The PDK used here is IHP SG13G2 with a modified .lib file: the timing, capacitance and power values were changed, while the .lef, .gds and wire RC files are unchanged. All results below are for the modified .lib, and differ from what the original PDK gives.

### src/rtl/lcd_sched_pkg.sv
// Shared constants for the LCD command scheduler: FSM encoding, power-up
// command ROM, LCD command codes and the CPU control characters.
package lcd_sched_pkg;

    localparam logic [1:0] S_INIT = 2'd0;
    localparam logic [1:0] S_RUN  = 2'd1;
    localparam logic [1:0] S_WRAP = 2'd2;
    localparam logic [1:0] S_HOME = 2'd3;

    localparam logic [7:0] LCD_CLR   = 8'h01;
    localparam logic [7:0] LCD_LINE0 = 8'h80;
    localparam logic [7:0] LCD_LINE1 = 8'hC0;

    localparam logic [7:0] CH_NL = 8'h0A;
    localparam logic [7:0] CH_FF = 8'h0C;

    localparam int unsigned INIT_LEN = 5;
    localparam logic [8:0] INIT_CMD0 = 9'h038;
    localparam logic [8:0] INIT_CMD1 = 9'h00C;
    localparam logic [8:0] INIT_CMD2 = 9'h001;
    localparam logic [8:0] INIT_CMD3 = 9'h006;
    localparam logic [8:0] INIT_CMD4 = 9'h080;

    function automatic logic [8:0] init_cmd(input logic [2:0] idx);
        case (idx)
            3'd0:    return INIT_CMD0;
            3'd1:    return INIT_CMD1;
            3'd2:    return INIT_CMD2;
            3'd3:    return INIT_CMD3;
            default: return INIT_CMD4;
        endcase
    endfunction

    // Address command for the line *other* than the current one.
    function automatic logic [8:0] next_line_cmd(input logic line);
        return {1'b0, line ? LCD_LINE0 : LCD_LINE1};
    endfunction

endpackage

### src/rtl/lcd_cmd_sched_if.sv
// CPU character port and LCDCONTROL handshake, bundled for the scheduler.
interface lcd_cmd_sched_if;
    logic       cpu_wen;
    logic [7:0] cpu_wdata;
    logic       cpu_wait;
    logic       lcd_status;
    logic       lcd_write;
    logic [8:0] lcd_wrdata;

    modport slave (
        input  cpu_wen, cpu_wdata, lcd_status,
        output cpu_wait, lcd_write, lcd_wrdata
    );

    modport master (
        output cpu_wen, cpu_wdata, lcd_status,
        input  cpu_wait, lcd_write, lcd_wrdata
    );
endinterface

### src/rtl/bf_sync_fifo.sv
// Synchronous show-ahead FIFO; head word is read straight from the storage
// registers so it is valid the cycle after it is written.
module bf_sync_fifo #(
    parameter  int unsigned WIDTH = 8,
    parameter  int unsigned DEPTH = 32,
    localparam int unsigned AW    = $clog2(DEPTH)
) (
    input  logic             clk,
    input  logic             rst,
    input  logic             wr_en,
    input  logic [WIDTH-1:0] wr_data,
    input  logic             rd_en,
    output logic [WIDTH-1:0] rd_data,
    output logic             full,
    output logic             empty,
    output logic [AW:0]      level
);

    logic [WIDTH-1:0] mem [DEPTH];
    logic [AW-1:0]    wr_ptr;
    logic [AW-1:0]    rd_ptr;
    logic [AW:0]      count;
    logic             do_wr;
    logic             do_rd;

    assign full    = (count == (AW+1)'(DEPTH));
    assign empty   = (count == '0);
    assign level   = count;
    assign rd_data = mem[rd_ptr];

    // A write while full is dropped even if a read frees a slot this cycle.
    assign do_wr = wr_en & ~full;
    assign do_rd = rd_en & ~empty;

    always_ff @(posedge clk) begin
        if (rst) begin
            wr_ptr <= '0;
            rd_ptr <= '0;
            count  <= '0;
        end else begin
            if (do_wr) begin
                mem[wr_ptr] <= wr_data;
                wr_ptr      <= wr_ptr + 1'b1;
            end
            if (do_rd)
                rd_ptr <= rd_ptr + 1'b1;
            case ({do_wr, do_rd})
                2'b10:   count <= count + 1'b1;
                2'b01:   count <= count - 1'b1;
                default: count <= count;
            endcase
        end
    end

endmodule

### src/rtl/lcd_cmd_sched.sv
// LCD command scheduler: power-up sequence, character FIFO, and cursor
// address insertion for wrap, newline and form feed.
module lcd_cmd_sched
    import lcd_sched_pkg::*;
#(
    parameter  int unsigned DEPTH = 32,
    parameter  int unsigned COLS  = 16,
    localparam int unsigned LW    = $clog2(DEPTH) + 1
) (
    input  logic              clk,
    input  logic              rst,
    lcd_cmd_sched_if.slave    bus,
    output logic              init_busy,
    output logic [LW-1:0]     fifo_level
);

    localparam int unsigned CW = $clog2(COLS + 1);

    logic [1:0]    state;
    logic [2:0]    init_idx;
    logic          line;
    logic [CW-1:0] col;
    logic [CW-1:0] col_inc;
    logic [7:0]    head;
    logic          empty;
    logic          full;
    logic          ready;
    logic          pop;

    bf_sync_fifo #(
        .WIDTH (8),
        .DEPTH (DEPTH)
    ) u_fifo (
        .clk     (clk),
        .rst     (rst),
        .wr_en   (bus.cpu_wen),
        .wr_data (bus.cpu_wdata),
        .rd_en   (pop),
        .rd_data (head),
        .full    (full),
        .empty   (empty),
        .level   (fifo_level)
    );

    assign bus.cpu_wait = full;

    // STATUS rises only the cycle after WRITE is seen, so our own pulse
    // must also block the following cycle.
    assign ready   = ~bus.lcd_status & ~bus.lcd_write;
    assign pop     = (state == S_RUN) & ready & ~empty;
    assign col_inc = col + 1'b1;

    always_ff @(posedge clk) begin
        if (rst) begin
            state          <= S_INIT;
            init_idx       <= '0;
            init_busy      <= 1'b1;
            line           <= 1'b0;
            col            <= '0;
            bus.lcd_write  <= 1'b0;
            bus.lcd_wrdata <= '0;
        end else begin
            bus.lcd_write <= 1'b0;
            case (state)
                S_INIT: if (ready) begin
                    bus.lcd_write  <= 1'b1;
                    bus.lcd_wrdata <= init_cmd(init_idx);
                    if (init_idx == 3'(INIT_LEN - 1)) begin
                        init_idx  <= '0;
                        init_busy <= 1'b0;
                        state     <= S_RUN;
                    end else begin
                        init_idx <= init_idx + 1'b1;
                    end
                end
                S_RUN: if (pop) begin
                    bus.lcd_write <= 1'b1;
                    if (head == CH_NL) begin
                        bus.lcd_wrdata <= next_line_cmd(line);
                        line           <= ~line;
                        col            <= '0;
                    end else if (head == CH_FF) begin
                        bus.lcd_wrdata <= {1'b0, LCD_CLR};
                        state          <= S_HOME;
                    end else begin
                        bus.lcd_wrdata <= {1'b1, head};
                        col            <= col_inc;
                        if (col_inc == CW'(COLS))
                            state <= S_WRAP;
                    end
                end
                S_WRAP: if (ready) begin
                    bus.lcd_write  <= 1'b1;
                    bus.lcd_wrdata <= next_line_cmd(line);
                    line           <= ~line;
                    col            <= '0;
                    state          <= S_RUN;
                end
                default: if (ready) begin
                    bus.lcd_write  <= 1'b1;
                    bus.lcd_wrdata <= {1'b0, LCD_LINE0};
                    line           <= 1'b0;
                    col            <= '0;
                    state          <= S_RUN;
                end
            endcase
        end
    end

endmodule

### src/flat_wrapper.sv
// flat-port wrapper written by rule: the top's interface ports become plain ports
module lcd_cmd_sched_flat import lcd_sched_pkg::*;
#(
    parameter  int unsigned DEPTH = 32,
    parameter  int unsigned COLS  = 16,
    localparam int unsigned LW    = $clog2(DEPTH) + 1
)
  (clk, rst, init_busy, fifo_level, bus_cpu_wen, bus_cpu_wdata, bus_lcd_status, bus_cpu_wait, bus_lcd_write, bus_lcd_wrdata);
  lcd_cmd_sched_if bus_i ();
  input  logic clk;
  input  logic rst;
  output logic init_busy;
  output logic [LW-1:0] fifo_level;
  input wire logic [$bits(bus_i.cpu_wen)-1:0] bus_cpu_wen;
  input wire logic [$bits(bus_i.cpu_wdata)-1:0] bus_cpu_wdata;
  input wire logic [$bits(bus_i.lcd_status)-1:0] bus_lcd_status;
  output wire logic [$bits(bus_i.cpu_wait)-1:0] bus_cpu_wait;
  output wire logic [$bits(bus_i.lcd_write)-1:0] bus_lcd_write;
  output wire logic [$bits(bus_i.lcd_wrdata)-1:0] bus_lcd_wrdata;
  assign bus_i.cpu_wen = bus_cpu_wen;
  assign bus_i.cpu_wdata = bus_cpu_wdata;
  assign bus_i.lcd_status = bus_lcd_status;
  assign bus_cpu_wait = bus_i.cpu_wait;
  assign bus_lcd_write = bus_i.lcd_write;
  assign bus_lcd_wrdata = bus_i.lcd_wrdata;
  lcd_cmd_sched #(.DEPTH(DEPTH), .COLS(COLS)) u_core (.clk(clk), .rst(rst), .bus(bus_i), .init_busy(init_busy), .fifo_level(fifo_level));
endmodule
### config.mk
export PLATFORM = ihp-sg13g2
export DESIGN_NAME = lcd_cmd_sched_flat
export DESIGN_NICKNAME = d
export VERILOG_FILES = /design/src/rtl/lcd_sched_pkg.sv /design/src/rtl/lcd_cmd_sched_if.sv /design/src/rtl/bf_sync_fifo.sv /design/src/rtl/lcd_cmd_sched.sv /design/src/flat_wrapper.sv
export SDC_FILE = /design/constraint.sdc
export NUM_CORES = 1
export LEC_CHECK = 0
export BUFFER_PORTS_ARGS = -buffer_cell sg13g2_buf_2
export CAP_MARGIN = 20
export CORE_AREA = 18 18 345 348
export CTS_CLUSTER_SIZE = 4
export DETAILED_ROUTE_END_ITERATION = 8
export DIE_AREA = 0 0 363 366
export LIB_FILES = /design/modified/sg13g2_stdcell_typ_1p20V_25C.lib
export SLEW_MARGIN = 20
export SYNTH_ARGS = -nofsm -noshare
export SYNTH_HDL_FRONTEND = slang
export SYNTH_SLANG_ARGS = --single-unit
### constraint.sdc
create_clock -name clk -period 3.55 [get_ports clk]
set_input_delay 0.1775 -clock clk [delete_from_list [all_inputs] [get_ports clk]]
set_output_delay 0.1775 -clock clk [all_outputs]
set_load 0.02 [all_outputs]
### ihp-sg13g2_excerpts/config.mk
# Excerpt of ihp-sg13g2/config.mk
# The design's config.mk overrides what is set with ?=.
export DONT_USE_CELLS += \
sg13g2_lgcp_1 \
sg13g2_sighold \
sg13g2_slgcp_1 \
sg13g2_dfrbp_2
export CORE_MARGIN ?= 17.5
export PLACE_DENSITY ?= 0.65
export MIN_ROUTING_LAYER    ?= Metal2
export MAX_ROUTING_LAYER    ?= Metal5
### ihp-sg13g2_excerpts/tech.lef
# Excerpt of ihp-sg13g2/lef/sg13g2_tech.lef
LAYER Metal1
  TYPE ROUTING ;
  DIRECTION HORIZONTAL ;
  PITCH 0.42 ;
  WIDTH 0.16 ;
END Metal1
LAYER Metal2
  TYPE ROUTING ;
  DIRECTION VERTICAL ;
  PITCH 0.48 ;
  WIDTH 0.20 ;
END Metal2
LAYER Metal3
  TYPE ROUTING ;
  DIRECTION HORIZONTAL ;
  PITCH 0.42 ;
  WIDTH 0.20 ;
END Metal3
LAYER Metal4
  TYPE ROUTING ;
  DIRECTION VERTICAL ;
  PITCH 0.48 ;
  WIDTH 0.20 ;
END Metal4
LAYER Metal5
  TYPE ROUTING ;
  DIRECTION HORIZONTAL ;
  PITCH 0.42 ;
  WIDTH 0.20 ;
END Metal5
# Excerpt of ihp-sg13g2/lef/sg13g2_stdcell.lef
SITE CoreSite
  CLASS CORE ;
  SIZE 0.48 BY 3.78 ;
END CoreSite
### ihp-sg13g2_excerpts/setRC.tcl
# Excerpt of ihp-sg13g2/setRC.tcl
# kohm/um and pF/um, for estimates until the routed wires are extracted.
set_layer_rc -layer Metal2 -resistance 2.53519E-03 -capacitance 1.69121E-04
set_layer_rc -layer Metal3 -resistance 1.54329E-03 -capacitance 1.82832E-04
set_layer_rc -layer Metal4 -resistance 6.31424E-04 -capacitance 1.66454E-04
set_layer_rc -layer Metal5 -resistance 6.84051E-04 -capacitance 8.57431E-05
set_wire_rc -signal -resistance 2.07259E-03 -capacitance 1.73072E-04
set_wire_rc -clock -resistance 2.48603E-03 -capacitance 1.44812E-04
### ihp-sg13g2_excerpts/modified/cells.lib
/* Modified .lib (not the original IHP SG13G2 values) */
/* Excerpt of the modified library that the flow read. It holds, for a selection of cell families,
   the type with the most total area after synthesis (run 1). Some cells of the worst setup path
   after layout (run 1) are included. Delay tables are given for some arcs of that path, cut to the
   rows and columns near its slews and loads. Of an arc's conditions, only those that set its delay
   on the path are kept. Further tables are examples, with their first few index points only. Other
   cells, attributes and tables are omitted. */
/* /design/modified/sg13g2_stdcell_typ_1p20V_25C.lib (modified) */
library (sg13g2_stdcell_typ_1p20V_25C) {
  delay_model : table_lookup;
  capacitive_load_unit (1,pf);
  leakage_power_unit : "1pW";
  time_unit : "1ns";
  voltage_unit : "1V";
  nom_voltage : 1.2;
  power_lut_template (POWER_7x7ds1) {
    variable_1 : input_transition_time;
    variable_2 : total_output_net_capacitance;
  }
  lu_table_template (TIMING_DELAY_7x7ds1) {
    variable_1 : input_net_transition;
    variable_2 : total_output_net_capacitance;
  }
  power_lut_template (passive_POWER_7x1ds1) {
    variable_1 : input_transition_time;
  }
  cell (sg13g2_a21oi_1) {
    area : 9.072;
    cell_leakage_power : 91.5816;
    pin (Y) {
      direction : "output";
      function : "!((A1*A2)+B1)";
      max_capacitance : 0.3;
    }
    pin (A1) {
      direction : "input";
      capacitance : 0.00319476;
    }
    pin (A2) {
      direction : "input";
      capacitance : 0.00323246;
    }
    pin (B1) {
      direction : "input";
      capacitance : 0.00305099;
    }
  }
  cell (sg13g2_a221oi_1) {
    area : 14.5152;
    pin (Y) {
      direction : "output";
      function : "!((A1*A2)+(B1*B2)+C1)";
      max_capacitance : 0.3;
      timing () {
        related_pin : "A2";
        timing_sense : negative_unate;
        timing_type : combinational;
        when : "(A1 * B1 * !B2 * !C1)";
        cell_rise (TIMING_DELAY_7x7ds1) {
          index_1 ("0.0186, 0.0966");
          index_2 ("0.001, 0.0234");
          values ( \
            "0.157766, 0.423311", \
            "0.198021, 0.465238" \
          );
        }
      }
    }
    pin (A1) {
      direction : "input";
      capacitance : 0.00314454;
    }
    pin (A2) {
      direction : "input";
      capacitance : 0.00318262;
    }
    pin (B1) {
      direction : "input";
      capacitance : 0.0031;
    }
    pin (B2) {
      direction : "input";
      capacitance : 0.00320183;
    }
    pin (C1) {
      direction : "input";
      capacitance : 0.00302725;
    }
  }
  cell (sg13g2_and2_1) {
    area : 9.072;
    cell_leakage_power : 93.5748;
    pin (X) {
      direction : "output";
      function : "(A*B)";
      max_capacitance : 0.3;
      timing () {
        related_pin : "A";
        timing_sense : positive_unate;
        timing_type : combinational;
        cell_rise (TIMING_DELAY_7x7ds1) {
          index_1 ("0.0186, 0.0966");
          index_2 ("0.001, 0.0234, 0.039");
          values ( \
            "0.0921535, 0.187764, 0.248511", \
            "0.136897, 0.233861, 0.294502" \
          );
        }
      }
    }
    pin (A) {
      direction : "input";
      capacitance : 0.00282224;
    }
    pin (B) {
      direction : "input";
      capacitance : 0.00281509;
    }
  }
  cell (sg13g2_buf_1) {
    area : 7.2576;
    cell_leakage_power : 52.9522;
    pin (X) {
      direction : "output";
      function : "A";
      max_capacitance : 0.3;
      timing () {
        related_pin : "A";
        timing_sense : positive_unate;
        timing_type : combinational;
        cell_rise (TIMING_DELAY_7x7ds1) {
          index_1 ("0.0186, 0.0966, 0.174, 0.3294");
          index_2 ("0.0648, 0.108, 0.18");
          values ( \
            "0.270058, 0.410634, 0.644925", \
            "0.309687, 0.450478, 0.684656", \
            "0.334946, 0.475549, 0.710081", \
            "0.371822, 0.51226, 0.746565" \
          );
        }
      }
    }
    pin (A) {
      direction : "input";
      capacitance : 0.0027387;
    }
  }
  cell (sg13g2_dfrbpq_1) {
    area : 48.9888;
    cell_leakage_power : 275.679;
    pin (Q) {
      direction : "output";
      function : "IQ";
      max_capacitance : 0.3;
      timing () {
        related_pin : "CLK";
        timing_sense : non_unate;
        timing_type : rising_edge;
        cell_rise (TIMING_DELAY_7x7ds1) {
          index_1 ("0.0186, 0.0966, 0.174");
          index_2 ("0.0648, 0.108");
          values ( \
            "0.309803, 0.419781", \
            "0.344674, 0.454726", \
            "0.368158, 0.478176" \
          );
        }
      }
    }
    pin (CLK) {
      direction : "input";
      capacitance : 0.00368367;
      internal_power () {
        rise_power (passive_POWER_7x1ds1) {
          index_1 ("0.0186, 0.0966");
          values ( \
            "0.00961072, 0.00927463" \
          );
        }
      }
    }
    pin (D) {
      direction : "input";
      capacitance : 0.00188809;
    }
    pin (RESET_B) {
      direction : "input";
      capacitance : 0.00676526;
    }
    ff (IQ,IQN) {
      clear : "RESET_B'";
      clocked_on : "CLK";
      next_state : "D";
    }
  }
  cell (sg13g2_inv_1) {
    area : 5.4432;
    cell_leakage_power : 39.062;
    pin (Y) {
      direction : "output";
      function : "!(A)";
      max_capacitance : 0.3;
      timing () {
        related_pin : "A";
        timing_sense : negative_unate;
        timing_type : combinational;
        cell_rise (TIMING_DELAY_7x7ds1) {
          index_1 ("0.0186, 0.0966");
          index_2 ("0.001, 0.0234");
          values ( \
            "0.0207703, 0.0857459", \
            "0.0402317, 0.128653" \
          );
        }
      }
    }
    pin (A) {
      direction : "input";
      capacitance : 0.00361299;
    }
  }
  cell (sg13g2_mux2_1) {
    area : 18.144;
    cell_leakage_power : 130.56;
    pin (X) {
      direction : "output";
      function : "(!S*A0)+(S*A1)";
      max_capacitance : 0.3;
      internal_power () {
        related_pin : "S";
        rise_power (POWER_7x7ds1) {
          index_1 ("0.0186, 0.0966");
          index_2 ("0.001, 0.0234, 0.039");
          values ( \
            "0.00962138, 0.0100248, 0.010054", \
            "0.00952456, 0.00990753, 0.00996944" \
          );
        }
      }
    }
    pin (A0) {
      direction : "input";
      capacitance : 0.00264152;
    }
    pin (A1) {
      direction : "input";
      capacitance : 0.00274038;
    }
    pin (S) {
      direction : "input";
      capacitance : 0.00479779;
    }
  }
  cell (sg13g2_mux4_1) {
    area : 38.1024;
    pin (X) {
      direction : "output";
      function : "(A0*(!S0*!S1))+(A1*(S0*!S1))+(A2*(!S0*S1))+(A3*(S0*S1))";
      max_capacitance : 0.3;
      timing () {
        related_pin : "S0";
        timing_sense : positive_unate;
        timing_type : combinational;
        when : "(!A2 * A3 * S1)";
        cell_rise (TIMING_DELAY_7x7ds1) {
          index_1 ("0.174, 0.3294, 0.6408");
          index_2 ("0.001, 0.0234");
          values ( \
            "0.247584, 0.356511", \
            "0.304818, 0.418983", \
            "0.388479, 0.512887" \
          );
        }
      }
    }
    pin (A0) {
      direction : "input";
      capacitance : 0.00264328;
    }
    pin (A1) {
      direction : "input";
      capacitance : 0.00262175;
    }
    pin (A2) {
      direction : "input";
      capacitance : 0.002642;
    }
    pin (A3) {
      direction : "input";
      capacitance : 0.00270067;
    }
    pin (S0) {
      direction : "input";
      capacitance : 0.00783634;
    }
    pin (S1) {
      direction : "input";
      capacitance : 0.00476715;
    }
  }
  cell (sg13g2_nand2_1) {
    area : 7.2576;
    cell_leakage_power : 67.4338;
    pin (Y) {
      direction : "output";
      function : "!(A*B)";
      max_capacitance : 0.3;
    }
    pin (A) {
      direction : "input";
      capacitance : 0.0032611;
    }
    pin (B) {
      direction : "input";
      capacitance : 0.00336528;
    }
  }
  cell (sg13g2_nand4_1) {
    area : 10.8864;
    pin (Y) {
      direction : "output";
      function : "!(A*B*C*D)";
      max_capacitance : 0.3;
      timing () {
        related_pin : "D";
        timing_sense : negative_unate;
        timing_type : combinational;
        cell_fall (TIMING_DELAY_7x7ds1) {
          index_1 ("0.0966, 0.174, 0.3294");
          index_2 ("0.001, 0.0234");
          values ( \
            "0.149048, 0.397279", \
            "0.173305, 0.429407", \
            "0.208911, 0.485001" \
          );
        }
      }
    }
    pin (A) {
      direction : "input";
      capacitance : 0.00324426;
    }
    pin (B) {
      direction : "input";
      capacitance : 0.00340168;
    }
    pin (C) {
      direction : "input";
      capacitance : 0.00342285;
    }
    pin (D) {
      direction : "input";
      capacitance : 0.00338925;
    }
  }
  cell (sg13g2_nor2_1) {
    area : 7.2576;
    cell_leakage_power : 34.8279;
    pin (Y) {
      direction : "output";
      function : "!(A+B)";
      max_capacitance : 0.3;
      internal_power () {
        related_pin : "B";
        rise_power (POWER_7x7ds1) {
          index_1 ("0.0186, 0.0966, 0.174");
          index_2 ("0.001, 0.0234");
          values ( \
            "0.00272673, 0.00323673", \
            "0.0026249, 0.00292754", \
            "0.002813, 0.00290054" \
          );
        }
      }
    }
    pin (A) {
      direction : "input";
      capacitance : 0.00297987;
    }
    pin (B) {
      direction : "input";
      capacitance : 0.00286068;
    }
  }
  cell (sg13g2_nor4_2) {
    area : 21.7728;
    pin (Y) {
      direction : "output";
      function : "!(A+B+C+D)";
      max_capacitance : 0.6;
      timing () {
        related_pin : "A";
        timing_sense : negative_unate;
        timing_type : combinational;
        cell_rise (TIMING_DELAY_7x7ds1) {
          index_1 ("0.0966, 0.174");
          index_2 ("0.001, 0.0468");
          values ( \
            "0.118894, 0.358544", \
            "0.133383, 0.375539" \
          );
        }
      }
    }
    pin (A) {
      direction : "input";
      capacitance : 0.0056437;
    }
    pin (B) {
      direction : "input";
      capacitance : 0.00560282;
    }
    pin (C) {
      direction : "input";
      capacitance : 0.00555862;
    }
    pin (D) {
      direction : "input";
      capacitance : 0.00542329;
    }
  }
  cell (sg13g2_o21ai_1) {
    area : 9.072;
    cell_leakage_power : 64.5864;
    pin (Y) {
      direction : "output";
      function : "!((A1+A2)*B1)";
      max_capacitance : 0.3;
      timing () {
        related_pin : "A1";
        timing_sense : negative_unate;
        timing_type : combinational;
        cell_rise (TIMING_DELAY_7x7ds1) {
          index_1 ("0.0186, 0.0966, 0.174");
          index_2 ("0.001, 0.0234, 0.039");
          values ( \
            "0.0521364, 0.174429, 0.258168", \
            "0.0743717, 0.199705, 0.283664", \
            "0.0888295, 0.221337, 0.305603" \
          );
        }
      }
    }
    pin (A1) {
      direction : "input";
      capacitance : 0.00377614;
    }
    pin (A2) {
      direction : "input";
      capacitance : 0.00374147;
    }
    pin (B1) {
      direction : "input";
      capacitance : 0.00359479;
    }
  }
  cell (sg13g2_or4_1) {
    area : 14.5152;
    cell_leakage_power : 86.8763;
    pin (X) {
      direction : "output";
      function : "(A+B+C+D)";
      max_capacitance : 0.3;
      timing () {
        related_pin : "A";
        timing_sense : positive_unate;
        timing_type : combinational;
        cell_rise (TIMING_DELAY_7x7ds1) {
          index_1 ("0.0186, 0.0966, 0.174");
          index_2 ("0.001, 0.0234");
          values ( \
            "0.0560665, 0.113869", \
            "0.0918229, 0.149498", \
            "0.116531, 0.175231" \
          );
        }
      }
    }
    pin (A) {
      direction : "input";
      capacitance : 0.00245846;
    }
    pin (B) {
      direction : "input";
      capacitance : 0.00237229;
    }
    pin (C) {
      direction : "input";
      capacitance : 0.00234117;
    }
    pin (D) {
      direction : "input";
      capacitance : 0.00226318;
    }
  }
  cell (sg13g2_tiehi) {
    area : 7.2576;
    cell_leakage_power : 41.8076;
    pin (L_HI) {
      direction : "output";
      function : "1";
    }
  }
  cell (sg13g2_xnor2_1) {
    area : 14.5152;
    cell_leakage_power : 112.965;
    pin (Y) {
      direction : "output";
      function : "!(A^B)";
      max_capacitance : 0.3;
      timing () {
        related_pin : "A";
        timing_sense : non_unate;
        timing_type : combinational;
        cell_rise (TIMING_DELAY_7x7ds1) {
          index_1 ("0.0186, 0.0966");
          index_2 ("0.001, 0.0234");
          values ( \
            "0.0761545, 0.260981", \
            "0.114713, 0.306016" \
          );
        }
      }
    }
    pin (A) {
      direction : "input";
      capacitance : 0.0062964;
    }
    pin (B) {
      direction : "input";
      capacitance : 0.00569891;
    }
  }
}
# results with the modified .lib
==> Word-level counts from Yosys, hierarchy flattened <==
Memory sizes are Yosys's and may differ from the RTL's. A register that Yosys moved wholly into a read port is not among the register bits.
Index checks and enable logic that the tools add are counted.
{ "word_totals": {"mem_bits_rw": 256, "wordCells": 96, "out_inout_bits": 18, "regBits": 38, "n_memories": 1} }
{ "memory_table": {"columns": ["name", "depth", "width", "rd", "rd_ports_with_merged_regs", "wr", "line", "text"], "rows": [
  ["u_core.u_fifo.mem", 32, 8, 1, 1, 1, "bf_sync_fifo.sv:19", "logic [WIDTH-1:0] mem [DEPTH];"]
]} }
{ "op_classes": {"reduce_logical": 11, "bitwise": 11, "eq_ne": 20, "muxes": 37, "n_addsub": 6} }
{ "ops": {"columns": ["cell", "n"], "rows": [
  ["two-way mux 9 bit", 6],
  ["one-hot mux 8 bit (4 select lines)", 1],
  ["two-way mux 5 bit", 6],
  ["one-hot mux 9 bit (3 select lines)", 1],
  ["== test 8 x 4 -> 1 bit (second input constant)", 2],
  ["adder 5 x 1 -> 5 bit (second input constant)", 3],
  ["two-way mux 2 bit", 7],
  ["one-hot mux 6 bit (2 select lines)", 1],
  ["two-way mux 1 bit", 10],
  ["one-hot mux 5 bit (2 select lines)", 1],
  ["AND reduction 4 bit", 2],
  ["two-way mux 7 bit", 1],
  ["adder 6 x 1 -> 6 bit (second input constant)", 1],
  ["== test 3 x 2 -> 1 bit (second input constant)", 2],
  ["== test 6 bit (second input constant)", 1],
  ["zero test 6 bit", 1],
  ["!= test 2 x 1 -> 1 bit (second input constant)", 3],
  ["!= test 2 bit (second input constant)", 3],
  ["!= test 3 bit (second input constant)", 2],
  ["inverter 1 bit", 6],
  ["AND reduction 6 bit", 1],
  ["subtractor 6 x 1 -> 6 bit (second input constant)", 1],
  ["bitwise AND 1 bit", 5],
  ["== test 5 bit (second input constant)", 1],
  ["other kinds (14)", 17]
]} }

==> Logic depth before layout (Yosys ltp) <==
Gate-level depths: netlist (run 1).
{ "depth": {"word_depth": 7, "depth_mapped": 13, "depth_no_buf": 8} }

==> By module <==
A second synthesis (run 1) with hierarchy kept.
{ "hier_totals": {"cells_unflattened": 1275, "hier_area_um2": 26829.5} }
{ "by_module_without_submodules": {"columns": ["module", "n_inst", "seq_area_each_um2", "cells_each", "area_each_um2"], "rows": [
  ["bf_sync_fifo", 1, 13569.9, 1113, 24452.7],
  ["lcd_cmd_sched", 1, 1077.8, 162, 2376.8]
]} }

==> Worst setup path before layout (run 1) <==
No wires, ideal clock.
{ "synth_path": {"path_kind": "register to register", "start": "register with a tool-made name", "end": "register u_core.line", "arrival_time_ns": 2.075, "n_path_buf": 3, "path_slack_ns": 1.337, "path_stages_with_launch": 12, "setup_ns": 0.138, "required_time_ns": 3.412, "cell_sequence": "dfrbpq_1 buf_16 buf_16 mux4_1 mux4_1 mux2_1 nor2_2 and4_1 buf_4 nand4_1 a21o_1 a221oi_1"} }
{ "synth_lines": {"columns": ["item", "line", "text"], "rows": [
  ["end signal, assigned", "lcd_cmd_sched.sv:80", "line <= ~line;"],
  ["end signal, assigned", "lcd_cmd_sched.sv:95", "line <= ~line;"],
  ["end, declared", "lcd_cmd_sched.sv:21", "logic line;"]
]} }

==> Use of the excerpt's cells after synthesis (run 1) <==
{ "synth_cell_usage": {"columns": ["lib_cell", "n", "area_um2"], "rows": [
  ["dfrbpq_1", 299, 14647.7],
  ["mux2_1", 283, 5134.8],
  ["mux4_1", 58, 2209.9],
  ["nor2_1", 78, 566.1],
  ["buf_1", 59, 428.2],
  ["nand2_1", 35, 254.0],
  ["o21ai_1", 26, 235.9],
  ["a21oi_1", 19, 172.4],
  ["xnor2_1", 10, 145.2],
  ["nand4_1", 10, 108.9],
  ["and2_1", 11, 99.8],
  ["inv_1", 14, 76.2],
  ["a221oi_1", 4, 58.1],
  ["or4_1", 4, 58.1],
  ["nor4_2", 2, 43.5],
  ["tiehi", 1, 7.3],
  ["other types (21)", 181, 2189.9],
  ["total", 1094, 26435.7]
]} }

==> Worst setup path after layout (run 1), arc by arc <==
Loads are pin plus wire capacitance. Wire resistance can move a delay away from a plain table lookup.
{ "layout_launch": {"path_kind": "register to register", "launch_clock_arrival_ns": 0.3972} }
{ "layout_path_arcs": {"columns": ["lib_cell", "pins", "edge_in_out", "wire_delay_in_ns", "in_slew_ns", "output_load_pF", "arc_delay_ns"], "rows": [
  ["dfrbpq_1", "CLK to Q", "rise to rise", 0.0000, 0.0246, 0.0783, 0.3451],
  ["buf_2", "A to X", "rise to rise", 0.0032, 0.2943, 0.0610, 0.2807],
  ["buf_1", "A to X", "rise to rise", 0.0014, 0.1550, 0.0692, 0.3422],
  ["mux4_1", "S0 to X", "rise to rise", 0.0008, 0.3337, 0.0124, 0.3643],
  ["nand2_1", "B to Y", "rise to fall", 0.0002, 0.0994, 0.0037, 0.1001],
  ["a21oi_1", "A1 to Y", "fall to rise", 0.0000, 0.0869, 0.0273, 0.3053],
  ["nor4_1", "B to Y", "rise to fall", 0.0009, 0.3362, 0.0158, 0.1624],
  ["nor4_2", "A to Y", "fall to rise", 0.0001, 0.1101, 0.0304, 0.2752],
  ["nand4_1", "D to Y", "rise to fall", 0.0007, 0.2677, 0.0108, 0.3120],
  ["a21o_1", "A2 to X", "fall to fall", 0.0002, 0.2208, 0.0055, 0.2351],
  ["a221oi_1", "A2 to Y", "fall to rise", 0.0001, 0.0488, 0.0042, 0.2118]
]} }
{ "layout_path_end": {"arrival_time_ns": 3.3392, "required_time_ns": 3.8047, "path_slack_ns": 0.4655} }

# results with the modified .lib
==> results of run 1 <==
## through the flow
stage / std cells / util / setup WS [ps]
4_1_cts: 1513 / 0.306 / 467
3_5_place_dp: 1415 / 0.264 / 485
3_3_place_gp: 1415 / 0.264 / 536
2_1_floorplan: 1392 / - / 1340
6_report: 1513 / 0.306 / 465
5_1_grt: 1513 / 0.306 / 290
## cell usage in the layout, fill, tap and decap left out, types with 2 or more instances in the layout
cell,synthesis,routed
dfrbpq_1,299,299
tiehi,1,299
mux2_1,283,283
buf_16,6,97
buf_1,59,95
nor2_1,78,78
mux4_1,58,58
nand2_1,35,35
buf_2,23,34
o21ai_1,26,26
nor3_1,25,25
nand3_1,21,21
nor2b_1,19,19
a21oi_1,19,19
nor4_1,18,18
inv_1,14,15
nand2b_1,12,12
and2_1,11,11
nand4_1,10,10
xnor2_1,10,10
xor2_1,7,7
nand3b_1,6,6
or2_1,5,5
or4_1,4,4
a221oi_1,4,4
a21o_1,4,4
a22oi_1,3,3
buf_8,7,3
nor4_2,2,2
and4_1,2,2
and3_1,2,2
buf_4,16,2
## where the power goes
| group | internal, uW | switching [uW] | total (uW) |
|---|---|---|---|
| clock | 3320 | 1660 | 4980 |
| sequential | 4120 | 46.7 | 4160 |
| combinational | 144 | 193 | 337 |
| total | 7580 | 1900 | 9480 |
## metal layers
metal / share of wire / vias to the layer above / GRT usage
Metal1: - / 4752 / -
Metal2: 0.52 / 4211 / 0.118
Metal3: 0.45 / 154 / 0.0815
Metal4: 0.026 / 3 / 0.000929
Metal5: 0.00036 / - / 0
## state kept, by name (all words and copies together), names as in the netlist, named ones only
name                   cells
u_core.u_fifo.mem        256
u_core.bus.lcd_wrdata      9
u_core.u_fifo.level        6
u_core.col                 5
u_core.u_fifo.rd_ptr       5
u_core.u_fifo.wr_ptr       5
u_core.init_idx            3
u_core.state               2
u_core.bus.lcd_write       1
u_core.init_busy           1
u_core.line                1
## worst max-delay path, cell delays in order (launching register included)
cell	delay, ps
dfrbpq_1	350
buf_2	280
buf_1	340
mux4_1	360
nand2_1	100
a21oi_1	310
nor4_1	160
nor4_2	280
nand4_1	310
a21o_1	240
a221oi_1	210
## worst max path at each step
| stage | from | end |
|---|---|---|
| final | flip-flop | u_core.line$_SDFFE_PP0P_ |
| after global placement | flip-flop | u_core.line$_SDFFE_PP0P_ |
| after detailed placement | flip-flop | u_core.line$_SDFFE_PP0P_ |
| after global routing | flip-flop | u_core.col[2]$_SDFFE_PP0P_ |
| after floorplan | flip-flop | u_core.line$_SDFFE_PP0P_ |
| after CTS | flip-flop | u_core.line$_SDFFE_PP0P_ |
## cell families (layout without fill, tap and decap cells)
logic type             Yosys count  in the layout  synth area share
multiplexers                   341            341             0.278
AO/OA/AOI/OAI                   57             57            0.0213
XOR/XNOR                        17             17           0.00933
other                            1            299          0.000275
AND/OR/NAND/NOR                253            253            0.0846
buffers and inverters          126            247            0.0526
flip-flops                     299            299             0.554
## cell type report
| class | instances | share of cell area |
|---|---|---|
| inverter | 15 | 0.00254 |
| sequential | 299 | 0.447 |
| clock inverter | 1 | 0.000166 |
| timing repair buffer | 134 | 0.0335 |
| tie | 299 | 0.0662 |
| multi-input combinational | 668 | 0.317 |
| clock buffer | 97 | 0.134 |
==> qor.txt, run 1 <==
Most frequent cell after synthesis -> dfrbpq_1
Synth top cells by count -> dfrbpq_1, mux2_1, nor2_1
Crit path DAT -> 3340 ps
Hold_ws -> 84.4 ps
Metal4 wire length -> 1290 um
Max-fanout violation count -> 1
DRT Wirelength -> 50100 um
Status -> finished, violations left
Layout cell share with drive strength beyond 1 -> 0.0939
Max Cap Viol -> 0
Tapcells -> 0
Final nets -> 1521
Metal3 WL -> 22500 um
Num CTS Buffers -> 92
Final hold vios -> 0
Vias per cell -> 6.03
Cts repair resizes -> 0
Initial antenna violation count -> 0
Top cell type's share of synthesized area -> 0.554
Die H -> 366 um
Tot Pwr -> 9480 uW
Reg-to-reg endpoint -> u_core.line$_SDFFE_PP0P_
Synthesized cell area -> 26400 sq um
Skew final -> 15.4 ps
Seq cells post-synth -> 299
CORE AREA -> 107000 sq um
Total clock sinks -> 299
CP Max Fanout -> 8
Fin Setup TNS -> 0 ps
Area of the multi-input gates -> 10400 sq um
Cell variety after synth -> 37
GRT overflow -> 0
Final instance area -> 32800 sq um
Post-DRT Antenna Nets -> 0
Most used DFF post-synth -> dfrbpq_1
Number of port buffers -> 29
Largest net degree at the start of global routing -> 17
RSZ-0062 raised after global routing -> no
H-tree Lvls -> 4
Postcts setup bufs -> 0
Clock-pin slew of the registers on the worst-case setup and hold paths -> 30 ps
Failing checks -> fanout limit
Global-route wire length before repair -> 75800 um
WP data required -> 3800 ps
Post-synth top area cell -> dfrbpq_1
Mean Syn Cell Area -> 24.2 sq um
Detailed-route DRC error count -> 0
Detailed Route Iter0 Violations -> 319
Hold Path Depth -> 2
Fillers -> 6775
Setup CP Type -> flip-flop to flip-flop
Pins Over Slew Limit -> 0
R2R cell count -> 10
Max Freq -> 324 MHz
FF/Latch Area -> 14600 sq um
Wire per inst -> 33.1 um
Die ar. -> 133000 sq um
Worst VDD drop -> 3520 uV
Initial Utilization -> 0.246
Hpwl dp -> 36800 um
Die X -> 363 um
Core Rows -> 87
Post-CTS Hold Buffers -> 0
Synth warn -> 1
Min Tclk post-route -> 3080 ps
Power Density -> 289 nW/um^2
Hold Startpoint -> bus_cpu_wdata[1]
Area Growth Syn to Fin -> 24.1%
DRT Metal2 WL -> 26300 um
Crit. End Element -> flip-flop
CTS tree -> built
Leakage power -> 3.44 uW
# setup viols final -> 0
Ports -> 30
Drt first pass iters -> 4
Root Driver -> buf_16
Synth area leaders -> dfrbpq_1, mux2_1, mux4_1, nor2_1, buf_1
Worst skew pair latency -> 400 ps
Antenna fix cells -> 0
Max Root-Sink Buffers -> 3
Reg2Reg Setup Slack -> 470 ps
CP Launch Type -> flip-flop
Final period util -> 0.869
Register area share after synthesis -> 0.554
GRT Total Usage -> 0.0492
Final estimated routing congestion in global placement -> 0.453
Worst Hold End -> u_core.u_fifo.mem[15][1]$_DFFE_PP_
Hold Path Class -> input port to flip-flop
Worst-margin pin slew -> 1070 ps
Slew headroom -> 0.574
Vias in the first global route -> 10000
Gate count of the mapped netlist -> 1094
Vias -> 9120
DP Area -> 28400 sq um
Power figures use the tool's default switching activity.
==> run 2: changes to the inputs <==
CORE_AREA = 18 18 347 350   (was 18 18 345 348)
DIE_AREA = 0 0 365 368   (was 0 0 363 366)
SYNTH_HIERARCHICAL = 1   (was not set)
# results with the modified .lib
==> run 2 against run 1 <==
Against the previous run: the flow still finishes with violations (fanout limit); largest power group unchanged; critical endpoint is now u_core/col[2]$_SDFFE_PP0P_; clock skew is 6.8 ps lower; synthesized area rose by 1.5%; die area grew 1.1%; global-route usage grew 0.085 points; flip-flop and latch count is the same; cell count up 12%; non-clock buffer count up 6.
==> qor.txt, run 2 <==
Hold Startpoint -> bus_cpu_wdata[6] (was bus_cpu_wdata[1])
Min Tclk post-route -> 3130 ps (was 3080 ps)
Postcts setup bufs -> 0 (unchanged)
Worst skew pair latency -> 410 ps (was 400 ps)
DP Area -> 28800 sq um (was 28400 sq um)
CTS tree -> built (unchanged)
Status -> finished, violations left (unchanged)
Final instance area -> 33200 sq um (was 32800 sq um)
Die ar. -> 134000 sq um (was 133000 sq um)
Mean Syn Cell Area -> 21.0 sq um (was 24.2 sq um)
Synthesized cell area -> 26800 sq um (was 26400 sq um)
Final hold vios -> 0 (unchanged)
Reg2Reg Setup Slack -> 420 ps (was 470 ps)
Post-synth top area cell -> dfrbpq_1 (unchanged)
DRT Metal2 WL -> 27500 um (was 26300 um)
CORE AREA -> 108000 sq um (was 107000 sq um)
Final nets -> 1696 (was 1521)
Num CTS Buffers -> 92 (unchanged)
Slowest CP cell -> nand4_1 (was mux4_1)
Cts repair resizes -> 0 (unchanged)
Wire per inst -> 30.5 um (was 33.1 um)
Crit path DAT -> 3420 ps (was 3340 ps)
Gate count of the mapped netlist -> 1275 (was 1094)
CP Launch Type -> flip-flop (unchanged)
Die X -> 365 um (was 363 um)
Fin Setup TNS -> 0 ps (unchanged)
Reg-to-reg endpoint -> u_core/col[2]$_SDFFE_PP0P_ (was u_core.line$_SDFFE_PP0P_)
Initial Utilization -> 0.249 (was 0.246)
Number of port buffers -> 29 (unchanged)
Antenna fix cells -> 0 (unchanged)
Total clock sinks -> 299 (unchanged)
R2R cell count -> 13 (was 10)
Cells along the critical path -> buf_1, buf_1, buf_1, nand2b_1, o21ai_1, a22oi_1, nand3_1, nand4_1, nor2_1, nand4_1, nand3_1, a221oi_1, o21ai_1 (was buf_2, buf_1, mux4_1, nand2_1, a21oi_1, nor4_1, nor4_2, nand4_1, a21o_1, a221oi_1)
Core Util, Final -> 0.308 (was 0.306)
Max-fanout violation count -> 1 (unchanged)
Post-DRT Antenna Nets -> 0 (unchanged)
Global-route wire length before repair -> 78200 um (was 75800 um)
Cell variety after synth -> 44 (was 37)
Top cell type's share of synthesized area -> 0.546 (was 0.554)
Most used DFF post-synth -> dfrbpq_1 (unchanged)
WP buf/inv -> 3 (was 2)
Worst VDD drop -> 2840 uV (was 3520 uV)
Drt first pass iters -> 5 (was 4)
# setup viols final -> 0 (unchanged)
Failing checks -> fanout limit (unchanged)
Setup CP Type -> flip-flop to flip-flop (unchanged)
Hpwl dp -> 38000 um (was 36800 um)
RSZ-0062 raised after global routing -> no (unchanged)
Worst Hold End -> u_core/u_fifo/mem[4][6]$_DFFE_PP_ (was u_core.u_fifo.mem[15][1]$_DFFE_PP_)
Largest net degree at the start of global routing -> 17 (unchanged)
Die H -> 368 um (was 366 um)
Vias -> 10200 (was 9120)
Post-CTS Hold Buffers -> 0 (unchanged)
Leakage power -> 3.46 uW (was 3.44 uW)
Register area share after synthesis -> 0.546 (was 0.554)
Max Cap Viol -> 0 (unchanged)
Pins Over Slew Limit -> 0 (unchanged)
Most flop-heavy register -> u_core/u_fifo/mem (was u_core.u_fifo.mem)
Skew final -> 8.65 ps (was 15.4 ps)
Final period util -> 0.882 (was 0.869)
Ports -> 30 (unchanged)
WP depth -> 13 (was 10)
Seq cells post-synth -> 299 (unchanged)
Crit. End Element -> flip-flop (unchanged)
Max Freq -> 319 MHz (was 324 MHz)
Detailed Route Iter0 Violations -> 498 (was 319)
Detailed-route DRC error count -> 0 (unchanged)
Final estimated routing congestion in global placement -> 0.455 (was 0.453)
Max reg flops -> 256 (unchanged)
Initial antenna violation count -> 0 (unchanged)
Synth warn -> 5 (was 1)
Core Rows -> 87 (unchanged)
Vias per cell -> 6.02 (was 6.03)
Synth top cells by count -> dfrbpq_1, mux2_1, nand2b_1 (was dfrbpq_1, mux2_1, nor2_1)
GRT Total Usage -> 0.0500 (was 0.0492)
Synth area leaders -> dfrbpq_1, mux2_1, nand2b_1, o21ai_1, a22oi_1 (was dfrbpq_1, mux2_1, mux4_1, nor2_1, buf_1)
Metal4 wire length -> 1320 um (was 1290 um)
Clock-pin slew of the registers on the worst-case setup and hold paths -> 30 ps (about the same)
Root Driver -> buf_16 (unchanged)
Max stage delay on crit path -> 420 ps (was 360 ps)
Most frequent cells in the layout -> dfrbpq_1, tiehi, mux2_1 (unchanged)
Metal3 WL -> 22700 um (was 22500 um)
Power Density -> 288 nW/um^2 (was 289 nW/um^2)
Max Root-Sink Buffers -> 3 (unchanged)
Slew headroom -> 0.742 (was 0.574)
Vias in the first global route -> 10700 (was 10000)
H-tree Lvls -> 4 (unchanged)
CP Max Fanout -> 8 (unchanged)
Most frequent cell after synthesis -> dfrbpq_1 (unchanged)
Hold Path Class -> input port to flip-flop (unchanged)
Area Growth Syn to Fin -> 23.7% (was 24.1%)
GRT overflow -> 0 (unchanged)
Layout cell share with drive strength beyond 1 -> 0.0954 (was 0.0939)
Tapcells -> 0 (unchanged)
DRT Wirelength -> 51500 um (was 50100 um)
Worst-margin pin slew -> 646 ps (was 1070 ps)
CP delay by family, top -> simple AND/OR/NAND/NOR gates (unchanged)
CP most frequent cell -> buf_1
WP data required -> 3840 ps (was 3800 ps)
Hold Path Depth -> 2 (unchanged)
==> run 2: cell count changes after synthesis, sizes merged, moves of 16 or more <==
cell and change:
a22oi +45, mux4 -47, nand2b +100, nand3 +16
nor2 -18, o21ai +83
==> run 2: per-stage QoR <==
stage,power (uW),std cells,worst slack (ps),hold slack (ps)
6_report,9580,1688,419,76.6
5_1_grt,9800,1688,200,22.7
4_1_cts,9600,1688,528,25.3
3_5_place_dp,4620,1590,548,266
3_3_place_gp,4620,1590,601,266
2_1_floorplan,4510,1572,1280,236
==> run 2: how the worst max path moves through the flow <==
stage | from | end | slack (ps)
floorplan | flip-flop | u_core/col[1]$_SDFFE_PP0P_ | 1280
global placement | flip-flop | u_core/col[1]$_SDFFE_PP0P_ | 600
detailed placement | flip-flop | u_core/col[2]$_SDFFE_PP0P_ | 550
CTS | flip-flop | u_core/col[2]$_SDFFE_PP0P_ | 530
global route | flip-flop | u_core/bus.lcd_wrdata[7]$_SDFFE_PP0P_ | 200
finish | flip-flop | u_core/col[2]$_SDFFE_PP0P_ | 420
==> run 2: power by group <==
group          total [uW]  internal, uW  switching [uW]
registers            4200          4140            58.0
logic                 402           171             231
clock network        4980          3320            1660
total                9580          7630            1950
==> run 2: layer usage <==
layer,track usage,part of all wire,vias to the layer above
Metal2,0.123,0.53,4688
Metal5,0,0,-
Metal3,0.0806,0.44,207
Metal1,-,-,5274
Metal4,0.000341,0.026,0
==> run 2: cell families (layout without fill, tap and decap cells) <==
logic type / after synthesis / in the layout / share of synthesized area
xor+xnor: 13 / 13 / 0.00703
mux: 298 / 298 / 0.210
flops: 299 / 299 / 0.546
compound gates: 190 / 190 / 0.0703
other cells: 2 / 299 / 0.000541
simple gates: 334 / 334 / 0.114
buf+inv: 139 / 255 / 0.0523
==> run 2: area by class of cell <==
cell class	instances	area [sq um]
Clock buffer	97	4400
Clock inverter	1	5.44
Fill cell	6839	74800
Inverter	17	105
Multi-Input combinational cell	835	10800
Sequential cell	299	14600
Tie cell	299	2170
Timing Repair Buffer	140	1110
==> run 2: worst register-to-register path, stage delays in order, from the launching register on <==
cell and delay (ps):
dfrbpq_1 320, buf_1 190, buf_1 240, buf_1 250
nand2b_1 130, o21ai_1 80, a22oi_1 180, nand3_1 210
nand4_1 420, nor2_1 140, nand4_1 410, nand3_1 180
a221oi_1 170, o21ai_1 90
==> run 3: changes to the inputs <==
CAP_MARGIN = 25   (was 20)
REMOVE_ABC_BUFFERS = 1   (was not set)
clock period = 3.8 ns   (was 3.55 ns; I/O delays follow)
# results with the modified .lib
==> run 3 against run 2 <==
Against the previous run: largest cell class unchanged; clock power fell by 6.4%; power decreased by 6.5%; flip-flop and latch count stayed put; hold slack gained 19 ps; worst setup slack gained 260 ps; clock-buffer cell count is the same; critical endpoint is now u_core/state[0]$_SDFFE_PP0P_; clock skew increased by 0.87 ps; the flow still finishes with violations (fanout limit); critical path type unchanged; combinational power shrank 5.7%.
==> qor.txt, run 3 (same netlist as run 2, synthesis figures left out) <==
RSZ-0062 raised after global routing -> no (unchanged)
H-tree Lvls -> 4 (unchanged)
Slowest CP cell -> nand4_1 (unchanged)
Crit. End Element -> flip-flop (unchanged)
Max-fanout violation count -> 1 (unchanged)
Cells along the critical path -> buf_8, buf_2, buf_1, buf_1, nand2b_1, o21ai_1, a22oi_1, nand3_1, nand4_1, nand2b_1, nor4_1, a221oi_1, a21o_1, a21oi_1 (was buf_1, buf_1, buf_1, nand2b_1, o21ai_1, a22oi_1, nand3_1, nand4_1, nor2_1, nand4_1, nand3_1, a221oi_1, o21ai_1)
GRT Total Usage -> 0.0500 (about the same)
Initial Utilization -> 0.249 (unchanged)
Max Cap Viol -> 0 (unchanged)
Vias per cell -> 6.04 (was 6.02)
Hold Path Depth -> 2 (unchanged)
Vias -> 10200 (about the same)
CORE AREA -> 108000 sq um (unchanged)
Number of port buffers -> 29 (unchanged)
Metal3 WL -> 24100 um (was 22700 um)
Max Root-Sink Buffers -> 3 (unchanged)
CP delay by family, top -> simple AND/OR/NAND/NOR gates (unchanged)
CP Launch Type -> flip-flop (unchanged)
R2R cell count -> 14 (was 13)
Die X -> 365 um (unchanged)
Min Tclk post-route -> 3120 ps (was 3130 ps)
WP buf/inv -> 4 (was 3)
Crit path DAT -> 3410 ps (was 3420 ps)
Max reg flops -> 256 (unchanged)
Hold Startpoint -> bus_cpu_wdata[1] (was bus_cpu_wdata[6])
Failing checks -> fanout limit (unchanged)
CTS tree -> built (unchanged)
Worst Hold End -> u_core/u_fifo/mem[13][1]$_DFFE_PP_ (was u_core/u_fifo/mem[4][6]$_DFFE_PP_)
Post-CTS Hold Buffers -> 0 (unchanged)
Die ar. -> 134000 sq um (unchanged)
Num CTS Buffers -> 92 (unchanged)
Setup CP Type -> flip-flop to flip-flop (unchanged)
Total clock sinks -> 299 (unchanged)
Global-route wire length before repair -> 78300 um (was 78200 um)
Leakage power -> 3.45 uW (was 3.46 uW)
Final period util -> 0.821 (was 0.882)
FF/Latch Area -> 14600 sq um (unchanged)
Hpwl dp -> 38900 um (was 38000 um)
Detailed Route Iter0 Violations -> 539 (was 498)
Worst VDD drop -> 2920 uV (was 2840 uV)
Reg2Reg Setup Slack -> 680 ps (was 420 ps)
Final estimated routing congestion in global placement -> 0.464 (was 0.455)
Final hold vios -> 0 (unchanged)
Status -> finished, violations left (unchanged)
Pins Over Slew Limit -> 0 (unchanged)
Final instance area -> 33100 sq um (was 33200 sq um)
Max stage delay on crit path -> 490 ps (was 420 ps)
Antenna fix cells -> 0 (unchanged)
Cts repair resizes -> 0 (unchanged)
Fillers -> 6906 (was 6839)
Area of the multi-input gates -> 10800 sq um (unchanged)
DP Area -> 28700 sq um (was 28800 sq um)
Slew headroom -> 0.745 (was 0.742)
Worst-margin pin slew -> 641 ps (was 646 ps)
Postcts setup bufs -> 0 (unchanged)
Root Driver -> buf_16 (unchanged)
# setup viols final -> 0 (unchanged)
Area Growth Syn to Fin -> 23.5% (was 23.7%)
GRT overflow -> 0 (unchanged)
Die H -> 368 um (unchanged)
Fin worst setup slack -> 679 ps (was 419 ps)
Clock-pin slew of the registers on the worst-case setup and hold paths -> 30 ps (about the same)
WP data required -> 4090 ps (was 3840 ps)
Vias in the first global route -> 10700 (about the same)
Pre-CTS WS -> 718 ps (was 548 ps)
Wire per inst -> 31.1 um (was 30.5 um)
Hold_ws -> 95.4 ps (was 76.6 ps)
Layout cell share with drive strength beyond 1 -> 0.0935 (was 0.0954)
Tapcells -> 0 (unchanged)
Post-DRT Antenna Nets -> 0 (unchanged)
Hold Path Class -> input port to flip-flop (unchanged)
Skew final -> 9.52 ps (was 8.65 ps)
Ports -> 30 (unchanged)
Final nets -> 1688 (was 1696)
Core Util, Final -> 0.307 (was 0.308)
Max Freq -> 320 MHz (was 319 MHz)
Reg-to-reg endpoint -> u_core/state[0]$_SDFFE_PP0P_ (was u_core/col[2]$_SDFFE_PP0P_)
Core Rows -> 87 (unchanged)
Power Density -> 270 nW/um^2 (was 288 nW/um^2)
Largest net degree at the start of global routing -> 17 (unchanged)
Fin Setup TNS -> 0 ps (unchanged)
Drt first pass iters -> 5 (unchanged)
CP Max Fanout -> 8 (unchanged)
Detailed-route DRC error count -> 0 (unchanged)
Most frequent cells in the layout -> dfrbpq_1, tiehi, mux2_1 (unchanged)
DRT Wirelength -> 52300 um (was 51500 um)
Worst skew pair latency -> 410 ps (about the same)
DRT Metal2 WL -> 26600 um (was 27500 um)
Metal4 wire length -> 1560 um (was 1320 um)
Initial antenna violation count -> 0 (unchanged)
Most flop-heavy register -> u_core/u_fifo/mem (unchanged)
==> run 3: cell type report <==
cell class / instances / share of cell area
timing repair buffer: 132 / 0.0312
sequential: 299 / 0.442
clock buffer: 97 / 0.133
clock inverter: 1 / 0.000164
inverter: 17 / 0.00318
multi-input combinational: 835 / 0.325
tie: 299 / 0.0655
==> run 3: per-stage QoR <==
stage | instances | power, uW
after global placement | 1582 | 4310
after floorplan | 1450 | 4180
after CTS | 1680 | 8980
final | 1680 | 8960
after detailed placement | 1582 | 4320
after global routing | 1680 | 9170
==> run 3: where the power goes <==
group          switching [uW]  internal [uW]  total [uW]
clock                    1560           3100        4660
combinational             218            160         379
sequential               53.7           3870        3920
==> run 3: worst max-delay path by stage <==
stage,startpoint,endpoint,cells after the start
4_1_cts,flip-flop,u_core/bus.lcd_wrdata[7]$_SDFFE_PP0P_,14
5_1_grt,flip-flop,u_core/bus.lcd_wrdata[7]$_SDFFE_PP0P_,14
2_1_floorplan,flip-flop,u_core/col[1]$_SDFFE_PP0P_,9
3_5_place_dp,flip-flop,u_core/bus.lcd_wrdata[7]$_SDFFE_PP0P_,14
6_report,flip-flop,u_core/state[0]$_SDFFE_PP0P_,14
3_3_place_gp,flip-flop,u_core/bus.lcd_wrdata[7]$_SDFFE_PP0P_,13
==> run 3: per-layer routing <==
metal | share of wire | GRT usage | up-vias
Metal4 | 0.030 | 0.00204 | 0
Metal2 | 0.51 | 0.116 | 4688
Metal3 | 0.46 | 0.0851 | 218
Metal5 | 0 | 0 | -
Metal1 | - | - | 5249
